## src/rtl/sat_mac_pkg.sv

```systemverilog
// Shared definitions for the saturating multiply-accumulate unit:
// command opcodes, controller state encoding and signed range limits.
package sat_mac_pkg;

    // Command opcodes carried on in_op (the 2-bit space is fully used).
    typedef enum logic [1:0] {
        OP_CLR  = 2'b00,
        OP_ADD  = 2'b01,
        OP_MAC  = 2'b10,
        OP_LOAD = 2'b11
    } op_e;

    // Controller states.
    typedef enum logic [1:0] {
        S_IDLE = 2'b00,
        S_MUL  = 2'b01,
        S_ACC  = 2'b10,
        S_RESP = 2'b11
    } state_e;

    // Bit pattern of the most positive WIDTH-bit signed value, 2^(WIDTH-1)-1.
    function automatic logic [63:0] sat_p_max(input int width);
        return (64'd1 << (width - 1)) - 64'd1;
    endfunction

    // Bit pattern of the most negative WIDTH-bit signed value, -2^(WIDTH-1).
    // Read as unsigned it is also the magnitude of that value.
    function automatic logic [63:0] sat_n_max(input int width);
        return 64'd1 << (width - 1);
    endfunction

endpackage

```

## src/rtl/no_overflow_adder.sv

```systemverilog
// Combinational signed adder that clamps to the representable range and
// reports which direction it clamped in.
module no_overflow_adder #(
    parameter int WIDTH = 8
) (
    input  logic [WIDTH-1:0] a,
    input  logic [WIDTH-1:0] b,
    output logic [WIDTH-1:0] sum,
    output logic             po,
    output logic             no
);

    logic [WIDTH-1:0] raw;

    // Overflow shows up as operands of equal sign giving a result of the other sign.
    always_comb begin
        raw = a + b;
        po  = ~a[WIDTH-1] & ~b[WIDTH-1] &  raw[WIDTH-1];
        no  =  a[WIDTH-1] &  b[WIDTH-1] & ~raw[WIDTH-1];
        if (po) begin
            sum = {1'b0, {(WIDTH-1){1'b1}}};
        end else if (no) begin
            sum = {1'b1, {(WIDTH-1){1'b0}}};
        end else begin
            sum = raw;
        end
    end

endmodule

```

## src/rtl/seq_signed_multiplier.sv

```systemverilog
// Iterative signed multiplier: unsigned shift-add over the operand
// magnitudes for WIDTH cycles, sign applied at the end, result clamped to
// the WIDTH-bit signed range.
// done is high during the final iteration; product/prod_po/prod_no are
// valid from the following cycle and held until the next start.
module seq_signed_multiplier
    import sat_mac_pkg::*;
#(
    parameter int WIDTH = 8
) (
    input  logic             clk,
    input  logic             rst_n,
    input  logic             start,
    input  logic [WIDTH-1:0] a,
    input  logic [WIDTH-1:0] b,
    output logic             done,
    output logic [WIDTH-1:0] product,
    output logic             prod_po,
    output logic             prod_no
);

    localparam int CW = (WIDTH > 1) ? $clog2(WIDTH) : 1;
    localparam logic [WIDTH-1:0] P_MAX = WIDTH'(sat_p_max(WIDTH));
    localparam logic [WIDTH-1:0] N_MAX = WIDTH'(sat_n_max(WIDTH));

    logic                 running;
    logic [CW-1:0]        cnt;
    logic [WIDTH-1:0]     mag_a;
    logic [WIDTH-1:0]     mag_b;
    logic                 neg;
    logic [2*WIDTH-1:0]   partial;
    logic [2*WIDTH-1:0]   addend;
    logic [2*WIDTH-1:0]   full;
    logic [WIDTH-1:0]     low;
    logic                 clamp_po;
    logic                 clamp_no;
    logic [WIDTH-1:0]     clamped;

    // Magnitude of a signed value; the most negative value maps onto itself,
    // which read as unsigned is exactly its magnitude.
    function automatic logic [WIDTH-1:0] magnitude(input logic [WIDTH-1:0] x);
        return x[WIDTH-1] ? (~x + 1'b1) : x;
    endfunction

    assign done = running && (cnt == CW'(WIDTH - 1));

    // One shift-add step, plus the signed/clamped view of the running sum.
    always_comb begin
        addend   = mag_b[cnt] ? ({{WIDTH{1'b0}}, mag_a} << cnt) : '0;
        full     = partial + addend;
        low      = full[WIDTH-1:0];
        clamp_po = ~neg && (full > {{WIDTH{1'b0}}, P_MAX});
        clamp_no =  neg && (full > {{WIDTH{1'b0}}, N_MAX});
        if (clamp_po) begin
            clamped = P_MAX;
        end else if (clamp_no) begin
            clamped = N_MAX;
        end else if (neg) begin
            clamped = ~low + 1'b1;
        end else begin
            clamped = low;
        end
    end

    // Latch magnitudes and sign on start, iterate, and capture the clamped result.
    always_ff @(posedge clk or negedge rst_n) begin
        if (!rst_n) begin
            running <= 1'b0;
            cnt     <= '0;
            mag_a   <= '0;
            mag_b   <= '0;
            neg     <= 1'b0;
            partial <= '0;
            product <= '0;
            prod_po <= 1'b0;
            prod_no <= 1'b0;
        end else if (start) begin
            running <= 1'b1;
            cnt     <= '0;
            mag_a   <= magnitude(a);
            mag_b   <= magnitude(b);
            neg     <= a[WIDTH-1] ^ b[WIDTH-1];
            partial <= '0;
        end else if (running) begin
            partial <= full;
            cnt     <= cnt + 1'b1;
            if (done) begin
                running <= 1'b0;
                product <= clamped;
                prod_po <= clamp_po;
                prod_no <= clamp_no;
            end
        end
    end

endmodule

```

## src/rtl/sat_mac_accumulator.sv

```systemverilog
// Multi-cycle saturating multiply-accumulate unit. One command at a time:
// accept, optionally multiply, update the accumulator, then hold the result
// until the consumer takes it. acc and the sticky flags are registered and
// change only on the ACC update edge, on CLR/LOAD, or on reset.
//
// Handshake (both sides): a transfer happens on a rising clk edge where
// valid and ready are both high. The producer keeps valid and its payload
// steady until that edge; ready never depends combinationally on valid.
module sat_mac_accumulator
    import sat_mac_pkg::*;
#(
    parameter int WIDTH = 8
) (
    input  logic             clk,
    input  logic             rst_n,
    input  logic             in_valid,
    output logic             in_ready,
    input  logic [1:0]       in_op,
    input  logic [WIDTH-1:0] in_a,
    input  logic [WIDTH-1:0] in_b,
    output logic             out_valid,
    input  logic             out_ready,
    output logic [WIDTH-1:0] acc,
    output logic             sat_po,
    output logic             sat_no
);

    // Controller state, kept as a named signal so checkers can bind to it.
    state_e           state;
    op_e              op_q;
    logic [WIDTH-1:0] a_q;

    logic             accept;
    logic             mul_start;
    logic             mul_done;
    logic [WIDTH-1:0] mul_product;
    logic             mul_po;
    logic             mul_no;

    logic [WIDTH-1:0] add_b;
    logic [WIDTH-1:0] add_sum;
    logic             add_po;
    logic             add_no;

    assign accept    = (state == S_IDLE) && in_valid && in_ready;
    assign mul_start = accept && (op_e'(in_op) == OP_MAC);
    assign add_b     = (op_q == OP_MAC) ? mul_product : a_q;

    seq_signed_multiplier #(
        .WIDTH (WIDTH)
    ) u_mul (
        .clk     (clk),
        .rst_n   (rst_n),
        .start   (mul_start),
        .a       (in_a),
        .b       (in_b),
        .done    (mul_done),
        .product (mul_product),
        .prod_po (mul_po),
        .prod_no (mul_no)
    );

    no_overflow_adder #(
        .WIDTH (WIDTH)
    ) u_add (
        .a   (acc),
        .b   (add_b),
        .sum (add_sum),
        .po  (add_po),
        .no  (add_no)
    );

    // Command FSM with registered handshake outputs and accumulator state.
    always_ff @(posedge clk or negedge rst_n) begin
        if (!rst_n) begin
            state     <= S_IDLE;
            op_q      <= OP_CLR;
            a_q       <= '0;
            in_ready  <= 1'b0;
            out_valid <= 1'b0;
            acc       <= '0;
            sat_po    <= 1'b0;
            sat_no    <= 1'b0;
        end else begin
            case (state)
                S_IDLE: begin
                    in_ready <= 1'b1;
                    if (accept) begin
                        op_q     <= op_e'(in_op);
                        a_q      <= in_a;
                        in_ready <= 1'b0;
                        state    <= (op_e'(in_op) == OP_MAC) ? S_MUL : S_ACC;
                    end
                end
                S_MUL: begin
                    if (mul_done) begin
                        state <= S_ACC;
                    end
                end
                S_ACC: begin
                    case (op_q)
                        OP_CLR: begin
                            acc    <= '0;
                            sat_po <= 1'b0;
                            sat_no <= 1'b0;
                        end
                        OP_LOAD: begin
                            acc    <= a_q;
                            sat_po <= 1'b0;
                            sat_no <= 1'b0;
                        end
                        OP_ADD: begin
                            acc    <= add_sum;
                            sat_po <= sat_po | add_po;
                            sat_no <= sat_no | add_no;
                        end
                        default: begin
                            acc    <= add_sum;
                            sat_po <= sat_po | add_po | mul_po;
                            sat_no <= sat_no | add_no | mul_no;
                        end
                    endcase
                    out_valid <= 1'b1;
                    state     <= S_RESP;
                end
                default: begin
                    if (out_ready) begin
                        out_valid <= 1'b0;
                        in_ready  <= 1'b1;
                        state     <= S_IDLE;
                    end
                end
            endcase
        end
    end

endmodule

```

## config.mk

```make
export PLATFORM = asap7
export DESIGN_NAME = sat_mac_accumulator
export DESIGN_NICKNAME = d
export VERILOG_FILES = /design/src/rtl/sat_mac_pkg.sv /design/src/rtl/no_overflow_adder.sv /design/src/rtl/seq_signed_multiplier.sv /design/src/rtl/sat_mac_accumulator.sv
export SDC_FILE = /design/constraint.sdc
export NUM_CORES = 1
export LEC_CHECK = 0
export ABC_AREA = 1
export BUFFER_PORTS_ARGS = -buffer_cell BUFx4_ASAP7_75t_R
export CORE_MARGIN = 2
export CORE_UTILIZATION = 55
export CORNER = WC
export CTS_CLUSTER_DIAMETER = 25
export CTS_CLUSTER_SIZE = 28
export DETAILED_ROUTE_END_ITERATION = 10
export PLACE_DENSITY = 0.75
export SLEW_MARGIN = 20
export SYNTH_ARGS = -nofsm -noshare
export SYNTH_HDL_FRONTEND = slang
export SYNTH_SLANG_ARGS = --single-unit
```

## constraint.sdc

```tcl
# times in ps, capacitances in fF
create_clock -name clk -period 1510 [get_ports clk]
set_clock_uncertainty 20 [all_clocks]
set_input_delay 75.5 -clock clk [delete_from_list [all_inputs] [get_ports clk]]
set_output_delay 75.5 -clock clk [all_outputs]
set_load 1 [all_outputs]
```

# Word level (Yosys, flattened, before mapping)
# Cells that the tools add are included.
[word_totals] word_cells=106 reg_bits=71 in_bits=22
[op_classes] mux=31 magnitude_cmp=3 eq_ne=9 shifts=1 n_addsub=6 bitwise=19 reduce_logical=20
[ops] op="8-bit two-way mux" n=8
[ops] op="16-bit two-way mux" n=3
[ops] op="8-bit by 1-bit adder with 8-bit output (second input constant)" n=3
[ops] op="8-bit NOT" n=3
[ops] op="16-bit adder" n=1
[ops] op="16-bit by 7-bit greater-than comparator with 1-bit output (second input constant)" n=1
[ops] op="16-bit by 8-bit greater-than comparator with 1-bit output (second input constant)" n=1
[ops] op="8-bit one-hot mux with 2 select lines" n=1
[ops] op="8-bit by 3-bit << shifter with 16-bit output" n=1
[ops] op="8-bit adder" n=1
[ops] op="2-bit equality test (second input constant)" n=4
[ops] op="2-bit two-way mux" n=4
[ops] op="1-bit one-hot mux with 2 select lines" n=4
[ops] op="1-bit two-way mux" n=7
[ops] op="1-bit NOT" n=7
[ops] op="1-bit logical AND" n=6
[ops] op="3-bit two-way mux" n=2
[ops] op="2-bit one-hot mux with 3 select lines" n=1
[ops] op="2-bit AND reduction" n=3
[ops] op="3-bit AND reduction" n=2
[ops] op="2-bit nonzero test" n=3
[ops] op="2-bit OR reduction" n=3
[ops] op="1-bit bitwise AND" n=4
[ops] op="2-bit by 1-bit equality test with 1-bit output (second input constant)" n=2
[ops] op="other kinds (9)" n=14

# Logic depth before layout (Yosys ltp)
# Gate-level depths: netlist of the first run.
[logic_depth] ltp_word=9 ltp_mapped=22

# Hierarchy
# Synthesis of the first run repeated with hierarchy kept, for this count alone.
[unflattened] hier_cells=889 hier_area_um2=108.475
[by_module_without_submodules] mod="seq_signed_multiplier" cells_each=659 seq_area_each_um2=17.817 n_inst=1 area_per_inst_um2=78.018
[by_module_without_submodules] mod="sat_mac_accumulator" cells_each=157 seq_area_each_um2=9.098 n_inst=1 area_per_inst_um2=22.191
[by_module_without_submodules] mod="no_overflow_adder" cells_each=73 seq_area_each_um2=0.000 n_inst=1 area_per_inst_um2=8.267

# Worst setup path after synthesis of the first run
# No wires, ideal clock.
[synth_timing] path_type="flip-flop to flip-flop" startpoint="register op_q[1]" endpoint="register acc[1]" n_path_buf=1 slack_ps=648.4 path_stages_with_launch=19 arrival_time_ps=801.0 period_less_slack_ps=861.6 cell_sequence="DFFASRHQNx1 -> INVx1 -> NAND2x1 -> AO21x1 -> OR2x2 -> BUFx2 -> FAx1 -> INVx1 -> FAx1 -> INVx1 -> FAx1 -> FAx1 -> FAx1 -> INVx1 -> FAx1 -> AND3x1 -> INVx1 -> AO21x1 -> AOI22x1"
[synth_via] elab_chain_cells=8
[synth_lines] item="start, declared" line_no="sat_mac_accumulator.sv:30" source="op_e op_q;"
[synth_lines] item="start signal, assigned" line_no="sat_mac_accumulator.sv:89" source="op_q <= op_e'(in_op);"
[synth_lines] item="2-bit equality test" line_no="sat_mac_accumulator.sv:47" source="assign add_b = (op_q == OP_MAC) ? mul_product : a_q;"
[synth_lines] item="8-bit two-way mux" line_no="sat_mac_accumulator.sv:47"
[synth_lines] item="8-bit adder" line_no="no_overflow_adder.sv:17" source="raw = a + b;"
[synth_lines] item="1-bit NOT" line_no="no_overflow_adder.sv:19" source="no = a[WIDTH-1] & b[WIDTH-1] & ~raw[WIDTH-1];"
[synth_lines] item="1-bit bitwise AND" line_no="no_overflow_adder.sv:19"
[synth_lines] item="8-bit two-way mux" line_no="no_overflow_adder.sv:22" source="end else if (no) begin"
[synth_lines] item="8-bit two-way mux" line_no="no_overflow_adder.sv:20" source="if (po) begin"
[synth_lines] item="8-bit one-hot mux with 2 select lines *" line_no="sat_mac_accumulator.sv:101" source="case (op_q)"
[synth_lines] item="end signal, assigned" line_no="sat_mac_accumulator.sv:108" source="acc <= a_q;"
[synth_lines] item="end signal, assigned" line_no="sat_mac_accumulator.sv:113" source="acc <= add_sum;"
[synth_lines] item="end signal, assigned" line_no="sat_mac_accumulator.sv:118" source="acc <= add_sum;"
[synth_lines] item="end, declared" line_no="sat_mac_accumulator.sv:23" source="output logic [WIDTH-1:0] acc,"
# Mark *: on every way between the ends. The rest lies on a longest branch, timed or not.
# A chain may end at the register's enable or synchronous reset.

# Worst setup path after layout of the first run
[layout_timing] startpoint="register u_mul.cnt[1]" endpoint="register u_mul.product[4]"
[layout_via] elab_chain_cells=9
[layout_lines] item="start, declared" line_no="seq_signed_multiplier.sv:27" source="logic [CW-1:0] cnt;"
[layout_lines] item="start signal, assigned" line_no="seq_signed_multiplier.sv:86" source="cnt <= cnt + 1'b1;"
[layout_lines] item="1-bit binary-select mux with 3-bit select" line_no="seq_signed_multiplier.sv:49" source="addend = mag_b[cnt] ? ({{WIDTH{1'b0}}, mag_a} << cnt) : '0;"
[layout_lines] item="1-bit two-way mux (not written as such)" line_no="seq_signed_multiplier.sv:49"
[layout_lines] item="16-bit two-way mux" line_no="seq_signed_multiplier.sv:49"
[layout_lines] item="16-bit adder" line_no="seq_signed_multiplier.sv:50" source="full = partial + addend;"
[layout_lines] item="8-bit NOT" line_no="seq_signed_multiplier.sv:59" source="clamped = ~low + 1'b1;"
[layout_lines] item="8-bit by 1-bit adder with 8-bit output" line_no="seq_signed_multiplier.sv:59"
[layout_lines] item="8-bit two-way mux" line_no="seq_signed_multiplier.sv:58" source="end else if (neg) begin"
[layout_lines] item="8-bit two-way mux" line_no="seq_signed_multiplier.sv:56" source="end else if (clamp_no) begin"
[layout_lines] item="8-bit two-way mux" line_no="seq_signed_multiplier.sv:54" source="if (clamp_po) begin"
[layout_lines] item="end signal, assigned" line_no="seq_signed_multiplier.sv:89" source="product <= clamped;"
[layout_lines] item="end, declared" line_no="seq_signed_multiplier.sv:17" source="output logic [WIDTH-1:0] product,"
# Several ways; a longest one is shown, not always the timed one. The select of a mux whose other input is x is not followed.

==> metrics.md, run 1 <==
| Metric | Value |
|---|---|
| Outcome | complete, no violations |
| Fin util | 0.624 |
| WP data required | ~1600 ps |
| Worst VDD drop | about 1300 µV |
| Layout area overhead | 9.73% |
| Antenna cells | 0 |
| RD Place Congestion | between 0.5 and 0.6 |
| Buffers on Ports | 33 |
| Worst-path clk slew | around 37 ps |
| Sequential area share after synthesis | 0.275 |
| Critical path class | reg -> reg |
| M4 wire len | about 160 µm |
| Synth Flop Type | DFFASRHQNx1 |
| Element type at the critical path start | register |
| Setup_tns | 0 ps |
| Area taken by multi-input logic gates | ~62 µm² |
| Final wirelength | just under 2 mm |
| DP Area | between 100 and 150 µm² |
| Worst Setup Slack, final | 471 ps |
| Synth cell count leaders | 117 x INVx1, 100 x NOR2x1, 78 x NAND2x1 |
| Placed cells | approximately 960 |
| Worst setup EP type | register |
| Fin crit period | slightly above 1000 ps |
| Final Cycle Share | 0.688 |
| Pre-antenna DRT Iters | 4 |
| Syn Area/Cell | ~0.12 µm² |
| # DRC | 0 |
| CTS resizes | 0 |
| Core Area | 172 µm² |
| Final number of hold-violating endpoints | 0 |
| Ranking of synthesized cells by area | DFFASRHQNx1 27%, NOR2x1 8.9%, OAI21x1 8.1%, AOI21x1 7.5%, NAND2x1 7.0% |
| Global-route wire length before repair | roughly 3.2 mm |
| Syn Inst Count | 788 |
| F_max | around 960 MHz |
| Share of layout cells above drive strength 1 | 0.195 |
| Crit Path Max Fanout | 22 |
| Top-count cell post-synth | INVx1 |
| Die area | 301 µm² |
| Clock sinks | 71 |
| Synth Register Bits | 71 |
| Hold Crit Class | in -> reg |
| Die width | about 17 µm |
| Slew Limit Fails | 0 |
| CTS Buf Count | 9 |
| Final cell count without fillers | 990 |
| Worst slew pin tran | between 200 and 250 ps |
| Fill count | just under 1000 |
| Top sig layer | M5 |
| Antenna-violating nets left | 0 |
| HPWL after detailed placement | about 1.6 mm |
| Post-route cell area | around 110 µm² |
| Sequential cell area | 26.9 µm² |
| # nets final | 918 |
| P_leak | approximately 0.97 µW |
| CTS H-tree depth | 3 |
| Largest net degree at the start of global routing | 50 |
| Synth unique cells | 38 |
| Share of the synthesized area in the top cell type | 0.275 |
| Final setup viols | 0 |
| Wire length on M2 | around 730 µm |
| Ys async rst share | 1.00 |
| Yosys warnings | 1 |
| CTS tree | done |
| GR Util All Layers | 0.0802 |
| Vias/cell | ~6.9 |
| Detailed Route Iter0 Violations | about 120 |
| Max Cap Violations | 0 |
| Max_slew headroom | 0.253 |
| Post-Syn Area | about 98 µm² |
| Worst path arrival time | between 1000 and 1500 ps |
| Routed len/inst | approximately 2 µm |
| Clk buf depth | 2 |
| Clock Tree Root | BUFx4 |
| Initial core utilization | 0.569 |
| Cell Pwr Density | ~4500 nW/µm² |
| Gr ovfl total | 0 |
| M3 routed WL | 1.04 mm |
| Vias in the first global route | between 6000 and 7000 |
| Post-place setup slack | roughly 480 ps |
| Clock Latency Late Sink | about 94 ps |
| RSZ-0062 raised after global routing | false |
| IO Count | 34 |
| Vias | around 7000 |
| Area leader, netlist | DFFASRHQNx1 |
| FF-to-FF setup slack | 471 ps |
| # rows | 48 |
| Chip height | around 17 µm |
-- stage by stage --
step,total power (µW),hold WS (ps)
after floorplan,419,27.3
after global placement,449,64.4
after detailed placement,454,64.2
after CTS,488,0.0147
after global routing,509,2.41
final,488,8.19
-- power breakdown --
part	internal [µW]	total, µW	switching (µW)
clock	15.8	33.1	17.3
sequential	73.9	99.8	25.7
combinational	141	355	213
total	231	488	256
-- repair_timing --
item | CTS | global route
setup buffers | 0 | 0
hold endpoints to repair | 29 | 6
hold buffers | 6 | 6
-- kinds of logic after synthesis --
logic type	synth area share
other cells	0.000447
xor+xnor	0.0623
flops	0.275
compound gates	0.266
fa+ha+maj	0.0159
buf+inv	0.0895
simple gates	0.291
-- critical path, cell delays in order, from the launching register on --
cell and delay (ps):
DFFASRHQNx1 88, BUFx2 95, INVx2 125, OAI21x1 42
AOI21x1 71, NOR2x2 85, OAI21x1 48, NAND2x2 28
INVx1 31, AOI21x1 24, AOI21x1 55, AOI21x1 34
XOR2x2 58, NOR2x1 19, NAND2x1 21, NOR2x1 21
AOI21x1 51, NAND2x2 41, NAND2x1 32
-- layout make-up --
| cell class | count | share of cell area |
|---|---|---|
| clock buffer | 12 | 0.0140 |
| clock inverter | 4 | 0.00570 |
| tap | 96 | 0.0261 |
| sequential | 71 | 0.251 |
| timing repair buffer | 52 | 0.0443 |
| multi-input combinational | 560 | 0.579 |
| tie | 71 | 0.0289 |
| inverter | 124 | 0.0517 |
-- state kept, by name (all words and copies together), names as in the netlist, 2 cells and up --
signal         cells
u_mul.partial     16
a_q                8
acc                8
u_mul.mag_a        8
u_mul.mag_b        8
u_mul.product      8
u_mul.cnt          3
op_q               2
state              2
-- final timing paths --
kind / from / to / depth (start not counted)
worst max-delay path: u_mul.cnt[1] / u_mul.product[4] / 18
worst min-delay path: in_a[7] / a_q[7] / 2
worst max register to register: u_mul.cnt[1] / u_mul.product[4] / 18
worst min register to register: u_mul.prod_no / u_mul.prod_no / 1
max in group asynchronous: rst_n / acc[0] / 3
min in group asynchronous: rst_n / u_mul.partial[12] / 2
-- routing by layer --
| metal | vias to the layer above | global-route usage |
|---|---|---|
| M3 | 324 | 0.171 |
| M1 | 2658 | - |
| M4 | 40 | 0.0154 |
| M2 | 3826 | 0.182 |
| M6 | 0 | 0 |
| M5 | 0 | 0.0175 |
| M7 | - | 0 |
-- cell usage in the layout, fill, tap and decap left out, types with 19 or more instances in the layout --
cell	instances
AOI21x1	63
BUFx4	42
INVx1	117
XOR2x2	33
NAND2x1	78
NOR2x1	100
AND3x1	25
AO21x1	57
OAI21x1	68
DFFASRHQNx1	71
TIEHIx1	71
BUFx2	19
Note: power is estimated with default switching activity, not from simulation.
==> inputs of run 2 (changes only) <==
--- a/config.mk
+++ b/config.mk
@@ -5,7 +5,7 @@
 export SDC_FILE = /design/constraint.sdc
 export NUM_CORES = 1
 export LEC_CHECK = 0
-export ABC_AREA = 1
+export ABC_AREA = 0
 export BUFFER_PORTS_ARGS = -buffer_cell BUFx4_ASAP7_75t_R
 export CORE_MARGIN = 2
 export CORE_UTILIZATION = 55
==> constraint.sdc (replaced) <==
# times in ps, capacitances in fF
create_clock -name clk -period 1090 [get_ports clk]
set_clock_uncertainty 20 [all_clocks]
set_input_delay 54.5 -clock clk [delete_from_list [all_inputs] [get_ports clk]]
set_output_delay 54.5 -clock clk [all_outputs]
set_load 1 [all_outputs]
==> run 2 against run 1 <==
First-iteration DRC count up 35%. Cell area down 10%. Die area down 8.9%. Routed wire length down 11%. Critical endpoint is now acc[4].
==> metrics.md, run 2 <==
| Metric | Value |
|---|---|
| Outcome | complete, no violations |
| CP max stage delay | 103 ps (-22 ps) |
| Worst path arrival time | 1038 ps (-43 ps) |
| Final Cycle Share | 0.915 (+0.227) |
| Die width | 16.6 µm (-4.6%) |
| Syn Inst Count | 654 (-17%) |
| Clock Latency Late Sink | 95 ps (about the same) |
| RD Place Congestion | 0.563 (-5.5%) |
| Slew Limit Fails | 0 (unchanged) |
| Vias/cell | 7.62 (+10%) |
| Hold path start | in_b[1] |
| Clock sinks | 71 (unchanged) |
| Max_slew headroom | 0.258 (+0.00529) |
| CTS Buf Count | 9 (unchanged) |
| WP data required | 1131 ps (-421 ps) |
| CTS tree | done |
| Critical Path Most Common Cell | FAx1 |
| Sequential area share after synthesis | 0.311 (+0.0357) |
| Share of layout cells above drive strength 1 | 0.343 (+0.148) |
| Hold Path End | u_mul.mag_b[1] |
| # DRC | 0 (unchanged) |
| Final wirelength | 1.75 mm (-11%) |
| Share of the synthesized area in the top cell type | 0.311 (+0.0357) |
| Worst slew pin tran | 237 ps (-1.69 ps) |
| Synth Flop Type | DFFASRHQNx1 |
| Routed len/inst | 2.05 µm (+3.4%) |
| Clock Tree Root | BUFx4 |
| Global-route wire length before repair | 2.82 mm (-11%) |
| Pre-antenna DRT Iters | 4 (unchanged) |
| Chip height | 16.6 µm (-4.6%) |
| Worst reg2reg path depth | 18 (unchanged) |
| Yosys warnings | 1 (unchanged) |
| # nets final | 788 (-14%) |
| Fin crit period | 997 ps (-42.1 ps) |
| FF-to-FF setup slack | 93 ps (-378 ps) |
| HPWL after detailed placement | 1.33 mm (-16%) |
| Hold Crit Class | in -> reg |
| Antenna cells | 0 (unchanged) |
| Worst setup EP type | register |
| Die area | 274 µm² (-8.9%) |
| Synth Register Bits | 71 (unchanged) |
| F_max | 1000 MHz (+4.2%) |
| Final number of hold-violating endpoints | 0 (unchanged) |
| Antenna-violating nets left | 0 (unchanged) |
| Layout area overhead | 11.6% |
| Area leader, netlist | DFFASRHQNx1 |
| CTS H-tree depth | 3 (unchanged) |
| Gr ovfl total | 0 (unchanged) |
| Synth cell count leaders | 71 x DFFASRHQNx1, 60 x INVx1, 54 x AO21x1 |
| Fill count | 812 (-16%) |
| Post-CTS Setup Bufs | 0 (unchanged) |
| Worst path bufs/invs | 4 (+1) |
| Ys async rst share | 1.00 (unchanged) |
| Worst-path cell chain | INVx1, NAND2x1, AO21x1, OR2x2, FAx1, INVx1, FAx1, INVx1, FAx1, FAx1, FAx1, INVx1, FAx1, OR3x1, OA21x2, OAI21x1, OA211x2, AOI21x1 |
| GR Util All Layers | 0.0764 (-0.00378) |
| RSZ-0062 raised after global routing | false |
| # rows | 45 (-6.3%) |
| Crit Path Max Fanout | 14 (-36%) |
| Synth unique cells | 40 (+5.3%) |
| Vias | 6510 (-4.9%) |
| Element type at the critical path start | register |
| Setup_tns | 0 ps (unchanged) |
| Reg2Reg Capture Point | acc[4] |
| Initial core utilization | 0.572 (+0.00310) |
| Most frequent cells in the layout | 71 x DFFASRHQNx1, 71 x TIEHIx1, 60 x INVx1 |
| Critical path class | reg -> reg |
| CTS resizes | 0 (unchanged) |
| Worst-path clk slew | 36 ps (about the same) |
| Count of cells along the worst hold path | 4 (+2) |
| Final setup viols | 0 (unchanged) |
| Reg2Reg Launch Point | op_q[1] |
| Worst path slowest cell | DFFASRHQNx1 |
| Largest net degree at the start of global routing | 29 (-42%) |
| Clk buf depth | 2 (unchanged) |
| Crit path launch | op_q[1] |
| Top-count cell post-synth | DFFASRHQNx1 |
| Detailed Route Iter0 Violations | 167 (+35%) |
| Crit path max-delay family | adder cells |
| Final hold slack | 4.20 ps (-3.99 ps) |
| Buffers on Ports | 33 (unchanged) |
| Syn Area/Cell | 0.132 µm² (+6.6%) |
| Post-Syn Area | 86.6 µm² (-11%) |
| Ranking of synthesized cells by area | DFFASRHQNx1 31%, XNOR2x2 7.0%, AO21x1 5.5%, NAND2x1 4.7%, OA21x2 4.6% |
| Core Area | 152 µm² (-12%) |
| IO Count | 34 (unchanged) |
| Max Cap Violations | 0 (unchanged) |
| Max FFs per register | 16 (unchanged) |
| Biggest register | u_mul.partial |
| Vias in the first global route | 5823 (-10%) |
==> run 2: cell types whose count changed after synthesis, moves of 12 or more <==
cell / previous run / this run
NOR2x1: 100 / 38
INVx1: 117 / 60
OAI21x1: 68 / 24
AOI21x1: 63 / 24
XNOR2x2: 5 / 38
NAND2x1: 78 / 47
OA21x2: 13 / 39
XOR2x2: 33 / 9
OA211x2: 2 / 24
OR3x1: 7 / 25
AND2x2: 16 / 33
BUFx2: 20 / 36
NAND3x1: 14 / 1
NAND2x2: 12 / 0
==> run 2: worst max-delay path by stage <==
| stage | end | slack [ps] | cells past startpoint |
|---|---|---|---|
| after floorplan | acc[0] | 176 | 20 |
| after global placement | acc[1] | 129 | 18 |
| after detailed placement | acc[2] | 106 | 18 |
| after CTS | acc[2] | 100 | 18 |
| after global routing | acc[4] | 53 | 18 |
| final | acc[4] | 93 | 18 |
==> run 2: repair_timing <==
item,in CTS,in global routing
endpoints found under the setup margin,0,0
hold buffers,17,3
endpoints found under the hold margin,60,3
==> run 2: cell type report <==
type,count,area [µm²],area share
tie,71,3.11,0.0321
clock buffer,10,1.09,0.0113
timing repair buffer,63,5.64,0.0584
tap,90,2.62,0.0272
sequential,71,26.9,0.278
inverter,61,2.68,0.0278
multi-input combinational,482,54.0,0.559
clock inverter,6,0.539,0.00558
==> run 2: cell families (layout without fill, tap and decap cells) <==
logic type                 count (synthesis)  after routing  share of synthesized area
adders and majority gates                 16             16                     0.0301
DFF                                       71             71                      0.311
xor gates and xnor gates                  49             49                     0.0910
and+or+nand+nor                          204            204                      0.214
AOI/OAI and AO/OA                        213            213                      0.289
other                                      1             71                   0.000505
buffers and inverters                    100            140                     0.0650
==> run 2: metrics by stage <==
step | util | std cells | worst slack, ps | cell area, µm²
3_3_place_gp | 0.616 | 816 | 129 | 93.3
5_1_grt | 0.638 | 854 | 52.6 | 96.7
6_report | 0.638 | 854 | 93.0 | 96.7
4_1_cts | 0.635 | 849 | 99.8 | 96.2
3_5_place_dp | 0.616 | 816 | 106 | 93.3
2_1_floorplan | - | 724 | 176 | 89.7
==> run 2: worst register-to-register path: stages, from the launching register on <==
cell and delay, ps:
DFFASRHQNx1 103, INVx1 81, NAND2x1 68, AO21x1 55, OR2x2 42, FAx1 30
INVx1 29, FAx1 35, INVx1 29, FAx1 47, FAx1 51, FAx1 41
INVx1 28, FAx1 65, OR3x1 60, OA21x2 69, OAI21x1 27, OA211x2 65
AOI21x1 20
==> run 2: per-layer routing <==
| layer | up-vias | track usage | part of all wire | wire [µm] |
|---|---|---|---|---|
| M7 | - | 0 | 0 | 0 |
| M6 | 0 | 0 | 0 | 0 |
| M5 | 0 | 0.0166 | 0.016 | 28 |
| M4 | 26 | 0.0191 | 0.11 | 190 |
| M3 | 398 | 0.155 | 0.49 | 865 |
| M2 | 3682 | 0.178 | 0.38 | 664 |
| M1 | 2404 | - | - | - |
Power of run 2 is left out: the tool's default activity adds up to more than one toggle a clock period on the data nets, which glitch-free logic cannot reach.
==> inputs of run 3 (changes only) <==
--- a/config.mk
+++ b/config.mk
@@ -14,6 +14,7 @@
 export CTS_CLUSTER_SIZE = 28
 export DETAILED_ROUTE_END_ITERATION = 10
 export PLACE_DENSITY = 0.75
+export REMOVE_ABC_BUFFERS = 1
 export SLEW_MARGIN = 20
 export SYNTH_ARGS = -nofsm -noshare
 export SYNTH_HDL_FRONTEND = slang
==> run 3 against run 2 <==
Die area stayed put. Fmax is 0.32% higher. Flip-flop and latch count stayed put. Critical path type unchanged.
==> metrics.md, run 3 (synthesis gave the netlist of run 2 again) <==
| Metric | Value |
|---|---|
| Outcome | complete, no violations |
| CTS H-tree depth | 3 (unchanged) |
| Max_slew headroom | 0.402 (+0.144) |
| Critical Path Most Common Cell | FAx1 |
| # nets final | 789 (+0.13%) |
| Post-CTS Setup Bufs | 0 (unchanged) |
| RD Place Congestion | 0.570 (+1.2%) |
| M3 GRT Util | 0.153 (-0.00258) |
| Chip height | 16.6 µm (unchanged) |
| Max FFs per register | 16 (unchanged) |
| Routing usage on M2 | 0.180 (+0.00215) |
| Gr ovfl total | 0 (unchanged) |
| CP max stage delay | 105 ps (+2 ps) |
| Vias | 6442 (-1.0%) |
| Clock Tree Root | BUFx4 |
| Fin crit period | 994 ps (-3.20 ps) |
| Worst-path clk slew | 37 ps (about the same) |
| Worst path arrival time | 1034 ps (-5 ps) |
| Global-route wire length before repair | 2.82 mm (-0.21%) |
| Buffers on Ports | 33 (unchanged) |
| Clk buf depth | 2 (unchanged) |
| Final number of hold-violating endpoints | 0 (unchanged) |
| Die area | 274 µm² (unchanged) |
| Clock sinks | 71 (unchanged) |
| Routed len/inst | 2.07 µm (+1.0%) |
| Biggest register | u_mul.partial |
| Slew Limit Fails | 0 (unchanged) |
| # rows | 45 (unchanged) |
| Initial core utilization | 0.572 (unchanged) |
| Fill count | 823 (+1.4%) |
| IO Count | 34 (unchanged) |
| Final setup viols | 0 (unchanged) |
| Worst path slowest cell | DFFASRHQNx1 |
| CTS Buf Count | 9 (unchanged) |
| Clock Latency Late Sink | 94 ps (about the same) |
| Hold Crit Class | in -> reg |
| Vias/cell | 7.53 (-1.2%) |
| Worst slew pin tran | 191 ps (-46.1 ps) |
| Layout area overhead | 12.4% |
| GR Util All Layers | 0.0766 (+0.000207) |
| Critical path class | reg -> reg |
| Antenna-violating nets left | 0 (unchanged) |
| RSZ-0062 raised after global routing | false |
| Detailed Route Iter0 Violations | 176 (+5.4%) |
| Max Cap Violations | 0 (unchanged) |
| Most Used Layer, Global Route | M2 |
| Most frequent cells in the layout | 71 x DFFASRHQNx1, 71 x TIEHIx1, 60 x INVx1 |
| Sequential cell area | 26.9 µm² (unchanged) |
| Share of layout cells above drive strength 1 | 0.344 (+0.000859) |
| Antenna cells | 0 (unchanged) |
| Core Area | 152 µm² (unchanged) |
| # DRC | 0 (unchanged) |
| Element type at the critical path start | register |
| Area taken by multi-input logic gates | 54.0 µm² (unchanged) |
| Final wirelength | 1.77 mm (+1.1%) |
| HPWL after detailed placement | 1.35 mm (+1.6%) |
| CTS tree | done |
| Final Cycle Share | 0.912 (-0.00294) |
| Crit Path Max Fanout | 14 (unchanged) |
| Worst-path cell chain | INVx1, NAND2x1, AO21x1, OR2x2, FAx1, INVx1, FAx1, INVx1, FAx1, FAx1, FAx1, INVx1, FAx1, OR3x1, OA21x2, OAI21x1, OA211x2, AOI21x1 |
| WP data required | 1130 ps (about the same) |
| Die width | 16.6 µm (unchanged) |
| Pre-antenna DRT Iters | 4 (unchanged) |
| Setup_tns | 0 ps (unchanged) |
| Worst setup EP type | register |
| Largest net degree at the start of global routing | 37 (+28%) |
| F_max | 1010 MHz (+0.32%) |
| Vias in the first global route | 5700 (-2.1%) |
| M4 GRT Util | 0.0157 (-0.00337) |
## run 3: worst paths after layout
path | start | end | slack (ps) | depth (start not counted)
max in group asynchronous | rst_n | a_q[3] | 909 | 6
min in group asynchronous | rst_n | u_mul.partial[10] | 12 | 4
worst min register to register | u_mul.mag_b[7] | u_mul.mag_b[7] | 65 | 1
worst max-delay path | op_q[1] | acc[1] | 96 | 18
worst min-delay path | in_b[6] | u_mul.mag_b[7] | 5 | 4
worst max register to register | op_q[1] | acc[1] | 96 | 18
## run 3: per-layer routing
metal,vias to the layer above,wire length (µm),share of wire
M4,32,161,0.091
M3,386,895,0.51
M6,0,0,0
M5,0,41,0.023
M7,-,0,0
M1,2406,-,-
M2,3618,670,0.38
## run 3: final cells by class
cell class / count / area share
Inverter: 61 / 0.0275
Tie cell: 71 / 0.0319
Timing Repair Buffer: 64 / 0.0621
Tap cell: 90 / 0.0269
Clock buffer: 11 / 0.0133
Multi-Input combinational cell: 482 / 0.555
Clock inverter: 5 / 0.00689
Sequential cell: 71 / 0.276
## run 3: stage by stage
stage               cells  hold slack [ps]  utilization  cell area [µm²]  setup WS [ps]
global route          855            0.696        0.643             97.4           47.6
floorplan             685             6.25            -             86.8            144
detailed placement    815             63.9        0.615             93.3            105
CTS                   847             2.22        0.636             96.5           99.9
global placement      815             63.6        0.615             93.3            128
finish                855             4.91        0.643             97.4           96.2
## run 3: critical path, delay by kind of cell (launching register included)
family          cells  cell delay [ps]
buf+inv             4              167
flops               1              105
simple gates        3              166
compound gates      5              232
fa+ha+maj           6              267
## run 3: repair_timing
| action | 4_1_cts | 5_1_grt |
|---|---|---|
| endpoints found under the setup margin | 0 | 0 |
| endpoints found under the hold margin | 48 | 2 |
| hold buffers | 16 | 2 |
Power of run 3 is left out for the same reason.
